File: config.mk
export PLATFORM = ihp-sg13g2
export DESIGN_NAME = issue_replay_buffer
export DESIGN_NICKNAME = d
export VERILOG_FILES = /design/src/rtl/issue_replay_buffer.sv
export SDC_FILE = /design/constraint.sdc
export NUM_CORES = 1
export LEC_CHECK = 0
export ABC_AREA = 1
export BUFFER_PORTS_ARGS = -buffer_cell sg13g2_buf_4
export CORE_ASPECT_RATIO = 0.75
export CORE_MARGIN = 17
export CORE_UTILIZATION = 47
export CTS_CLUSTER_DIAMETER = 100
export DETAILED_ROUTE_END_ITERATION = 10
export PLACE_DENSITY = 0.75
export SLEW_MARGIN = 10
export SYNTH_ARGS = -nofsm -noshare
export SYNTH_HDL_FRONTEND = slang
export SYNTH_SLANG_ARGS = --single-unit
File: constraint.sdc
create_clock -name clock -period 3.5 [get_ports clock]
set_input_delay 0.875 -clock clock [delete_from_list [all_inputs] [get_ports clock]]
set_output_delay 0.875 -clock clock [all_outputs]
set_load 0.05 [all_outputs]
File: src/rtl/issue_replay_buffer.sv
// Issue-side replay buffer: issues the oldest hazard-free slots into ID/EX
// and replays rolled-back younger slots at slot 0 on the next cycle.
package issue_pkg;

    localparam logic [31:0] NOP      = 32'h0000_0013;
    localparam logic [4:0]  ZERO_REG = 5'd0;

    typedef struct packed {
        logic [31:0] npc;
        logic [31:0] pc;
        logic [31:0] inst;
        logic [4:0]  dest_reg_idx;
        logic        rd_mem;
        logic        wr_mem;
        logic        valid;
    } ID_EX_PACKET;

    localparam ID_EX_PACKET NOP_PACKET = '{
        npc:          32'd0,
        pc:           32'd0,
        inst:         NOP,
        dest_reg_idx: ZERO_REG,
        rd_mem:       1'b0,
        wr_mem:       1'b0,
        valid:        1'b0
    };

endpackage

module issue_replay_buffer
    import issue_pkg::*;
#(
    parameter int WAYS = 3
) (
    input  logic        clock,
    input  logic        reset,
    input  logic        squash,
    input  logic        in_valid,
    input  ID_EX_PACKET id_packet_in_0,
    input  ID_EX_PACKET id_packet_in_1,
    input  ID_EX_PACKET id_packet_in_2,
    output logic        in_ready,
    output ID_EX_PACKET id_packet_out_0,
    output ID_EX_PACKET id_packet_out_1,
    output ID_EX_PACKET id_packet_out_2,
    input  logic [1:0]  rollback,
    output ID_EX_PACKET ex_packet_0,
    output ID_EX_PACKET ex_packet_1,
    output ID_EX_PACKET ex_packet_2,
    output logic [31:0] stall_count
);

    if (WAYS != 3) begin : g_bad_ways
        $error("issue_replay_buffer: WAYS must be 3");
    end

    ID_EX_PACKET pend    [3];
    ID_EX_PACKET pend_nx [3];
    ID_EX_PACKET in_pkt  [3];
    ID_EX_PACKET cur     [3];
    ID_EX_PACKET ex_q    [3];
    logic [1:0]  pend_cnt;
    logic [1:0]  cnt_nx;
    logic [1:0]  keep;
    logic [2:0]  issue;
    logic        any_valid;

    assign in_pkt[0] = id_packet_in_0;
    assign in_pkt[1] = id_packet_in_1;
    assign in_pkt[2] = id_packet_in_2;

    assign in_ready = (pend_cnt == 2'd0);

    always_comb begin
        for (int i = 0; i < 3; i++) begin
            cur[i] = NOP_PACKET;
            if (pend_cnt != 2'd0) begin
                if (2'(i) < pend_cnt)
                    cur[i] = pend[i];
            end else if (in_valid) begin
                cur[i] = in_pkt[i];
            end
        end
    end

    // Held slots are compacted so interior bubbles never occupy pend entries.
    always_comb begin
        any_valid = cur[0].valid | cur[1].valid | cur[2].valid;
        keep      = any_valid ? (2'd3 - rollback) : 2'd3;
        cnt_nx    = 2'd0;
        issue     = 3'b000;
        for (int i = 0; i < 3; i++)
            pend_nx[i] = NOP_PACKET;
        for (int i = 0; i < 3; i++) begin
            if (cur[i].valid) begin
                if (2'(i) < keep) begin
                    issue[i] = 1'b1;
                end else begin
                    pend_nx[cnt_nx] = cur[i];
                    cnt_nx          = cnt_nx + 2'd1;
                end
            end
        end
    end

    always_ff @(posedge clock) begin
        if (reset) begin
            pend_cnt    <= 2'd0;
            stall_count <= 32'd0;
            for (int i = 0; i < 3; i++) begin
                pend[i] <= NOP_PACKET;
                ex_q[i] <= NOP_PACKET;
            end
        end else begin
            if (in_valid && !in_ready && stall_count != 32'hFFFF_FFFF)
                stall_count <= stall_count + 32'd1;
            if (squash) begin
                pend_cnt <= 2'd0;
                for (int i = 0; i < 3; i++) begin
                    pend[i] <= NOP_PACKET;
                    ex_q[i] <= NOP_PACKET;
                end
            end else begin
                pend_cnt <= cnt_nx;
                for (int i = 0; i < 3; i++) begin
                    pend[i] <= pend_nx[i];
                    ex_q[i] <= issue[i] ? cur[i] : NOP_PACKET;
                end
            end
        end
    end

    assign id_packet_out_0 = cur[0];
    assign id_packet_out_1 = cur[1];
    assign id_packet_out_2 = cur[2];

    assign ex_packet_0 = ex_q[0];
    assign ex_packet_1 = ex_q[1];
    assign ex_packet_2 = ex_q[2];

endmodule

**Word-level counts from Yosys, hierarchy flattened**

Memories as Yosys holds them, arrays and structs flattened.
Cells that the tools add are included.

- Magnitude comparators: 10
- Bitwise gates (word level): 16
- Eq/ne operators: 1
- Mux-type cells: 57
- Reductions and logical operators: 8
- Add/sub/neg operators: 4

Operator list:

| operator | number |
|---|---|
| $mux 104 | 28 |
| $mux 312 | 4 |
| $bwmux 312 | 2 |
| $demux 104 s2 | 2 |
| $add 32x1->32 const B | 1 |
| $ne 32x32->1 const B | 1 |
| $mux 1 | 16 |
| $or 1x1->1 | 14 |
| $mux 2 | 5 |
| $lt 1x2->1 const A | 4 |
| $ge 3x3->1 const B | 2 |
| $lt 3x1->1 const B | 2 |
| $not 2->3 | 2 |
| $add 2x1->2 const B | 2 |
| $logic_and 1x1->1 | 4 |
| $lt 2x2->1 const A | 2 |
| $logic_not 2->1 | 1 |
| $reduce_bool 2->1 | 1 |
| $reduce_or 2->1 | 1 |
| $sub 2x2->2 const A | 1 |
| $logic_not 1->1 | 1 |

- Output and inout bits: 657
- Memories kept: 2
- Bits in registers: 34
- Input bits: 318
- RAM bits: 624
- Word-level logic and storage cells: 100

Memory list:

| name | depth | bits a word | read ports | clocked after memory_dff | write ports | RTL line | text |
|---|---|---|---|---|---|---|---|
| ex_q | 3 | 104 | 3 | 0 | 3 | 61 | `ID_EX_PACKET ex_q [3];` |
| pend | 3 | 104 | 3 | 0 | 3 | 57 | `ID_EX_PACKET pend [3];` |

**Longest topological paths before layout**

Gate-level depths: netlist of the first run.

- Word-level depth: 21
- Gate-level depth with buffers: 15
- Mapped depth without buffers: 11

**Least setup slack after synthesis of the first run**

No wires, ideal clock.

- Path type: input -> output
- Start point: in in_valid
- End point: out id_packet_out_2[54] (netlist name)
- Buffers on the path: 4
- Arrival time: 1.718 ns
- Cell stages on the path: 8
- Path slack: 0.907 ns
- Cell sequence: buf_1 buf_1 buf_1 nand2_1 inv_1 a22oi_1 buf_1 inv_1

RTL lines:

| what | RTL line | text |
|---|---|---|
| start: declaration | 38 | `input logic in_valid,` |
| end: declaration | 45 | `output ID_EX_PACKET id_packet_out_2,` |

==> summary.md, run 1 <==
| Metric | Value |
|---|---|
| Post-detailed-placement half-perimeter wirelength | 141000 um |
| Aggregate global routing overflow | 0 |
| Startpoint Class | flop |
| Initial core utilization | 47.5% |
| Top sig layer | Metal5 |
| Clock tree from TritonCTS | built |
| Hold slack final | 0.304 ns |
| Top delay family on crit path | buffers and inverters |
| Path class of the lowest-slack min-delay path | flop to flop |
| CP Capture Type | output pin |
| Fin crit share | 89.4% |
| First-pass GRT wire length | 241000 um |
| Crit Path Max Fanout | 8 |
| Post-synthesis instance area | 0.0541 mm2 |
| Number of routed nets with antenna violations | 0 |
| Cells on Worst Hold Path | 2 |
| Critical setup path kind | flop to output pin |
| Setup slack at placement | 0.457 ns |
| Post-detailed-route wirelength per cell | 33.0 um |
| Cell area power density | 244 mW/mm2 |
| Minimum period implied by the final worst setup slack | 3.13 ns |
| Critical-path cell list | nor2_2 > buf_1 > buf_1 > buf_1 > buf_1 > nand3_1 > o21ai_1 > buf_4 |
| Routed Metal2 length | 86100 um |
| Number of buffers created by CTS | 100 |
| FF-to-FF End | pend[0][200] |
| MaxCap Viol Count | 0 |
| Synthesis warning total | 1 |
| Largest net degree at the start of global routing | 17 |
| Drt via density | 5.56 |
| Post-placement cell count | 5068 |
| Routed wl Metal3 | 74300 um |
| # rows | 77 |
| Number of standard cells in the layout, taps in and fillers out | 5182 |
| Pins over their fanout limit | 1 |
| Total count of hold-check failures in the final report | 0 |
| Final antenna diode count | 0 |
| Synthesized area per cell | 15.8 um2 |
| Hold Crit Endpoint | stall_count[22] |
| GRT Overall Usage | 15.4% |
| Source of the worst hold timing path | stall_count[22] |
| Setup WS post-layout | 0.371 ns |
| Overall die width | 426 um |
| Violation count after the first detailed-route iteration | 2167 |
| Depth of the most critical reg-to-reg path | 14 |
| Master of the slowest instance on the critical path | sg13g2_dfrbpq_1 |
| Share of layout cells above drive strength 1 | 22.4% |
| Failing checks | fanout limit |
| Postcts setup bufs | 0 |
| Synth Register Bits | 658 |
| Residual DRC | 0 |
| Clk root buf | sg13g2_buf_16 |
| Cell variety after synth | 26 |
| Weighted congestion reported at the end of routability-driven placement | 0.597 |
| Leakage dissipation | 2840 nW |
| Number of antenna violations at the first check in global routing | 0 |
| Die Y | 328 um |
| Sequential element share of the synthesized area | 59.6% |
| Clock network latency to the later pin of the worst-skew pair | 0.35 ns |
| Worst R2R Setup Slack | 0.86 ns |
| Worst max-slew margin expressed relative to the limit | 81.9% |
| Total Die Area | 0.140 mm2 |
| Synthesized instance count | 3427 |
| Buf/Inv on CP | 5 |
| Area of the core | 0.114 mm2 |
| Slowest cell delay on critical path | 0.27 ns |
| Total negative setup slack | 0 ns |
| Final number of max-transition violations | 0 |
| Metal4 wirelength from detailed routing | 10500 um |
| Finish-stage setup viols | 0 |
| Max Root-Sink Buffers | 3 |
| Actual transition at the worst max-transition pin | 0.455 ns |
| Drt total wl | 171000 um |
| # Taps | 0 |
| Register clock-pin slew on the reported worst setup and hold paths | 0.02 ns |
| Run status | finished with violations |
| Data required time at the worst endpoint | 2.62 ns |
| Post_cts resized | 0 |
| Critical Path Most Common Cell | sg13g2_buf_1 |
| Final worst clock skew | 0.0111 ns |
| Final net count | 5488 |
| RSZ-0062 raised after global routing | false |
| Critical register-to-register path startpoint | pend_cnt[1] |
| Total I/O pin count | 975 |
| Vias in the first global route | 28700 |
| Timing-limited maximum frequency | 0.320 GHz |
| Arrival time of the worst setup path | 2.25 ns |
| Most common flop cell mapped by yosys | sg13g2_dfrbpq_1 |
| First-pass iteration count of the detailed router | 5 |
| Overall power of the completed layout | 19.0 mW |
| CTS sink cnt | 658 |
| Number of port buffers | 974 |
| Via count | 28800 |
| Hold_buf cts | 0 |
| Synth-to-Final Area Change | 44.2% |
| Peak supply drop | 12.2 mV |
| H-tree level count | 4 |
==> metal layers <==
metal,up-vias,global-route usage [%]
Metal2,13500,38.3
Metal3,1216,24.1
Metal1,14100,-
Metal5,-,0.0289
Metal4,23,0.684
==> state kept, by name (all words and copies together), names as in the netlist <==
name / cells
ex_q: 312
stall_count: 32
pend: 312
pend_cnt: 2
==> worst min-delay path: stages (launching register included) <==
cell and delay (ns):
sg13g2_dfrbpq_1 0.19, sg13g2_a21oi_1 0.05, sg13g2_nor2_1 0.03
==> cell usage in the layout (no fill, tap or decap) <==
cell / netlist / layout
sg13g2_nor3_2: 2 / 2
sg13g2_nand2_2: 4 / 4
sg13g2_inv_1: 559 / 559
sg13g2_o21ai_1: 326 / 326
sg13g2_nor2b_2: 1 / 1
sg13g2_a21oi_1: 34 / 34
sg13g2_nand3_1: 111 / 111
sg13g2_a22oi_1: 309 / 309
sg13g2_nor2b_1: 108 / 108
sg13g2_buf_4: 21 / 981
sg13g2_nor2_2: 16 / 16
sg13g2_inv_2: 3 / 3
sg13g2_buf_1: 258 / 309
sg13g2_xor2_1: 2 / 2
sg13g2_buf_2: 58 / 36
sg13g2_nand2b_1: 4 / 4
sg13g2_buf_16: 1 / 114
sg13g2_tiehi: 1 / 658
sg13g2_and2_1: 4 / 4
sg13g2_dfrbpq_1: 658 / 658
sg13g2_nor2_1: 436 / 436
sg13g2_nand2_1: 486 / 486
sg13g2_nor3_1: 7 / 7
sg13g2_buf_8: 10 / 6
sg13g2_nand4_1: 2 / 2
sg13g2_xnor2_1: 6 / 6
==> power breakdown <==
part           switching (mW)  internal [mW]
Sequential            0.00982           10.2
Combinational            1.12          0.575
Clock                    2.37           4.72
Total                    3.50           15.5
==> Yosys cell counts (2+ instances only) <==
cell,number,share of area [%]
sg13g2_dfrbpq_1,658,60
sg13g2_inv_1,559,5.6
sg13g2_nand2_1,486,6.5
sg13g2_nor2_1,436,5.8
sg13g2_o21ai_1,326,5.5
sg13g2_a22oi_1,309,6.2
sg13g2_buf_1,258,3.5
sg13g2_nand3_1,111,1.9
sg13g2_nor2b_1,108,1.8
sg13g2_buf_2,58,0.97
sg13g2_a21oi_1,34,0.57
sg13g2_buf_4,21,0.56
sg13g2_nor2_2,16,0.32
sg13g2_buf_8,10,0.44
sg13g2_nor3_1,7,0.12
sg13g2_xnor2_1,6,0.16
sg13g2_and2_1,4,0.067
sg13g2_nand2_2,4,0.080
sg13g2_nand2b_1,4,0.067
sg13g2_inv_2,3,0.040
sg13g2_nand4_1,2,0.040
sg13g2_nor3_2,2,0.060
sg13g2_xor2_1,2,0.054
==> final cells by class <==
cell class                 count  area [um2]
fill                        5403       35800
tie                          658        4780
sequential                   658       32200
clock buffer                 114        5170
multi-input combinational   1858       15800
inverter                     562        3060
timing repair buffer        1332       17000
==> worst max path at each step <==
| stage | startpoint | to | slack, ns | cells past startpoint |
|---|---|---|---|---|
| final | pend_cnt[1] | id_packet_out_0[24] | 0.37 | 8 |
| after global routing | pend_cnt[1] | id_packet_out_0[24] | 0.18 | 8 |
| after CTS | pend_cnt[1] | id_packet_out_0[24] | 0.35 | 8 |
| after detailed placement | in_valid | pend[0][200] | 0.46 | 13 |
| after global placement | in_valid | pend[0][200] | 0.47 | 13 |
| after floorplan | in_valid | id_packet_out_2[54] | 0.91 | 8 |
==> kinds of logic after synthesis <==
kind of cell	count (synthesis)	share of synthesized area [%]
AOI/OAI and AO/OA	669	12.2
xor gates and xnor gates	8	0.215
buffers and inverters	910	11.2
DFF	658	59.6
other	1	0.0134
and+or+nand+nor	1181	16.8
==> per-stage QoR <==
stage | utilization, % | instance area, um2
final | 68.5 | 78000
after global routing | 68.5 | 78000
after CTS | 68.5 | 78000
after detailed placement | 64.0 | 72900
after global placement | 64.0 | 72900
after floorplan | - | 58900
No activity file was read; power rests on OpenSTA's default activity.
==> run 2: changes to the inputs <==
--- a/config.mk
+++ b/config.mk
@@ -12,7 +12,8 @@
 export CORE_UTILIZATION = 47
 export CTS_CLUSTER_DIAMETER = 100
 export DETAILED_ROUTE_END_ITERATION = 10
-export PLACE_DENSITY = 0.75
+export HOLD_SLACK_MARGIN = 0.15
+export PLACE_DENSITY = 0.73
 export SLEW_MARGIN = 10
 export SYNTH_ARGS = -nofsm -noshare
 export SYNTH_HDL_FRONTEND = slang
==> run 2 against run 1 <==
The run still ends with fanout limit unresolved. Sequential power barely moved. Final cell count increased by 0.60%. Die area stayed put. Largest cell class unchanged. Largest power group unchanged.
==> summary.md, run 2 (synthesis results as in run 1) <==
| Metric | Value |
|---|---|
| Post_cts resized | 0 |
| Critical setup path kind | input pin to output pin |
| Startpoint Class | input pin |
| Residual DRC | 0 |
| Leakage dissipation | 2810 nW |
| Initial core utilization | 47.5% |
| Hold_buf cts | 0 |
| Critical register-to-register path startpoint | pend_cnt[1] |
| Largest registers | ex_q x312, pend x312, stall_count x32 |
| Overall die width | 426 um |
| Via count | 28700 |
| Register clock-pin slew on the reported worst setup and hold paths | 0.02 ns |
| First-pass iteration count of the detailed router | 7 |
| # Taps | 0 |
| Clock network latency to the later pin of the worst-skew pair | 0.35 ns |
| CP Capture Type | output pin |
| Final worst clock skew | 0.0104 ns |
| Fin crit share | 93.1% |
| Worst max-slew margin expressed relative to the limit | 79.1% |
| Peak supply drop | 13.1 mV |
| MaxCap Viol Count | 0 |
| Post-detailed-placement half-perimeter wirelength | 144000 um |
| Total Die Area | 0.140 mm2 |
| Drt total wl | 173000 um |
| Number of port buffers | 974 |
| Max Root-Sink Buffers | 3 |
| Finish-stage setup viols | 0 |
| Crit Path Max Fanout | 8 |
| Clk root buf | sg13g2_buf_16 |
| Area of the core | 0.114 mm2 |
| Pins over their fanout limit | 1 |
| Synth-to-Final Area Change | 44.6% |
| Hold slack final | 0.294 ns |
| Path class of the lowest-slack min-delay path | flop to flop |
| Post-detailed-route wirelength per cell | 33.3 um |
| Actual transition at the worst max-transition pin | 0.524 ns |
| Clock tree from TritonCTS | built |
| GRT Overall Usage | 15.6% |
| Number of antenna violations at the first check in global routing | 0 |
| Share of layout cells above drive strength 1 | 22.0% |
| Die Y | 328 um |
| Arrival time of the worst setup path | 2.38 ns |
| Setup slack at placement | 0.224 ns |
| Hold Crit Endpoint | stall_count[22] |
| RSZ-0062 raised after global routing | false |
| Cell area power density | 243 mW/mm2 |
| Commonest cells after routing, fill and taps aside | sg13g2_buf_4 (980), sg13g2_dfrbpq_1 (658), sg13g2_tiehi (658) |
| Total count of hold-check failures in the final report | 0 |
| Number of routed nets with antenna violations | 0 |
| Failing checks | fanout limit |
| Aggregate global routing overflow | 0 |
| Data required time at the worst endpoint | 2.62 ns |
| Run status | finished with violations |
| Worst R2R Setup Slack | 0.54 ns |
| Source of the worst hold timing path | stall_count[22] |
| Number of buffers created by CTS | 100 |
| Final number of max-transition violations | 0 |
| Postcts setup bufs | 0 |
| Minimum period implied by the final worst setup slack | 3.26 ns |
| Most common cell after layout, fill and taps aside | sg13g2_buf_4 |
| Final net count | 5519 |
| Total I/O pin count | 975 |
| Weighted congestion reported at the end of routability-driven placement | 0.597 |
| H-tree level count | 4 |
| Filler cell count in the final layout | 5489 |
| Setup WS post-layout | 0.240 ns |
| Total negative setup slack | 0 ns |
| FF-to-FF End | ex_q[0][131] |
| Drt via density | 5.50 |
| Depth of the most critical reg-to-reg path | 12 |
| Vias in the first global route | 28400 |
| # rows | 77 |
| Largest net degree at the start of global routing | 17 |
| Cells on Worst Hold Path | 2 |
| Violation count after the first detailed-route iteration | 2119 |
| Final antenna diode count | 0 |
| CTS sink cnt | 658 |
| First-pass GRT wire length | 243000 um |
| Timing-limited maximum frequency | 0.307 GHz |
run 2: worst max path at each step:
stage | to | startpoint | cells past startpoint | slack (ns)
after CTS | id_packet_out_2[95] | pend_cnt[1] | 9 | 0.12
after global routing | id_packet_out_1[86] | pend_cnt[1] | 9 | 0.1
final | id_packet_out_2[69] | in_valid | 10 | 0.24
after floorplan | id_packet_out_2[54] | in_valid | 8 | 0.91
after detailed placement | ex_q[0][131] | in_valid | 10 | 0.22
after global placement | ex_q[0][135] | pend_cnt[1] | 11 | 0.28
run 2: through the flow:
step,std cells,cell area [um2],util (%),power (mW)
finish,5213,78300,68.7,19.0
CTS,5209,78200,68.7,19.0
floorplan,4084,58900,-,11.2
detailed placement,5095,73000,64.2,12.0
global route,5213,78300,68.7,19.4
global placement,5093,73000,64.1,12.0
run 2: per-layer routing:
metal | global-route usage (%) | wire, um | up-vias
Metal5 | 0 | 70 | -
Metal4 | 0.756 | 9420 | 13
Metal3 | 25.2 | 77600 | 1156
Metal2 | 38.0 | 86300 | 13400
Metal1 | - | - | 14100
run 2: final cells by class:
cell class                      count  area [um2]  share of cell area [%]
Inverter                          562        3060                    3.92
Timing Repair Buffer             1363       17200                    21.9
Clock buffer                      114        5170                    6.61
Tie cell                          658        4780                    6.10
Multi-Input combinational cell   1858       15800                    20.2
Sequential cell                   658       32200                    41.2
run 2: worst max-delay path, stage by stage:
cell	delay (ns)
sg13g2_buf_4	0.12
sg13g2_buf_16	0.09
sg13g2_buf_1	0.24
sg13g2_buf_1	0.29
sg13g2_buf_1	0.21
sg13g2_nand2_1	0.09
sg13g2_inv_1	0.04
sg13g2_a22oi_1	0.15
sg13g2_inv_1	0.11
sg13g2_buf_4	0.15
run 2: power by group:
group | switching [mW] | internal, mW | total, mW
sequential | 0.00949 | 10.2 | 10.2
clock | 2.36 | 4.72 | 7.08
combinational | 1.13 | 0.577 | 1.70
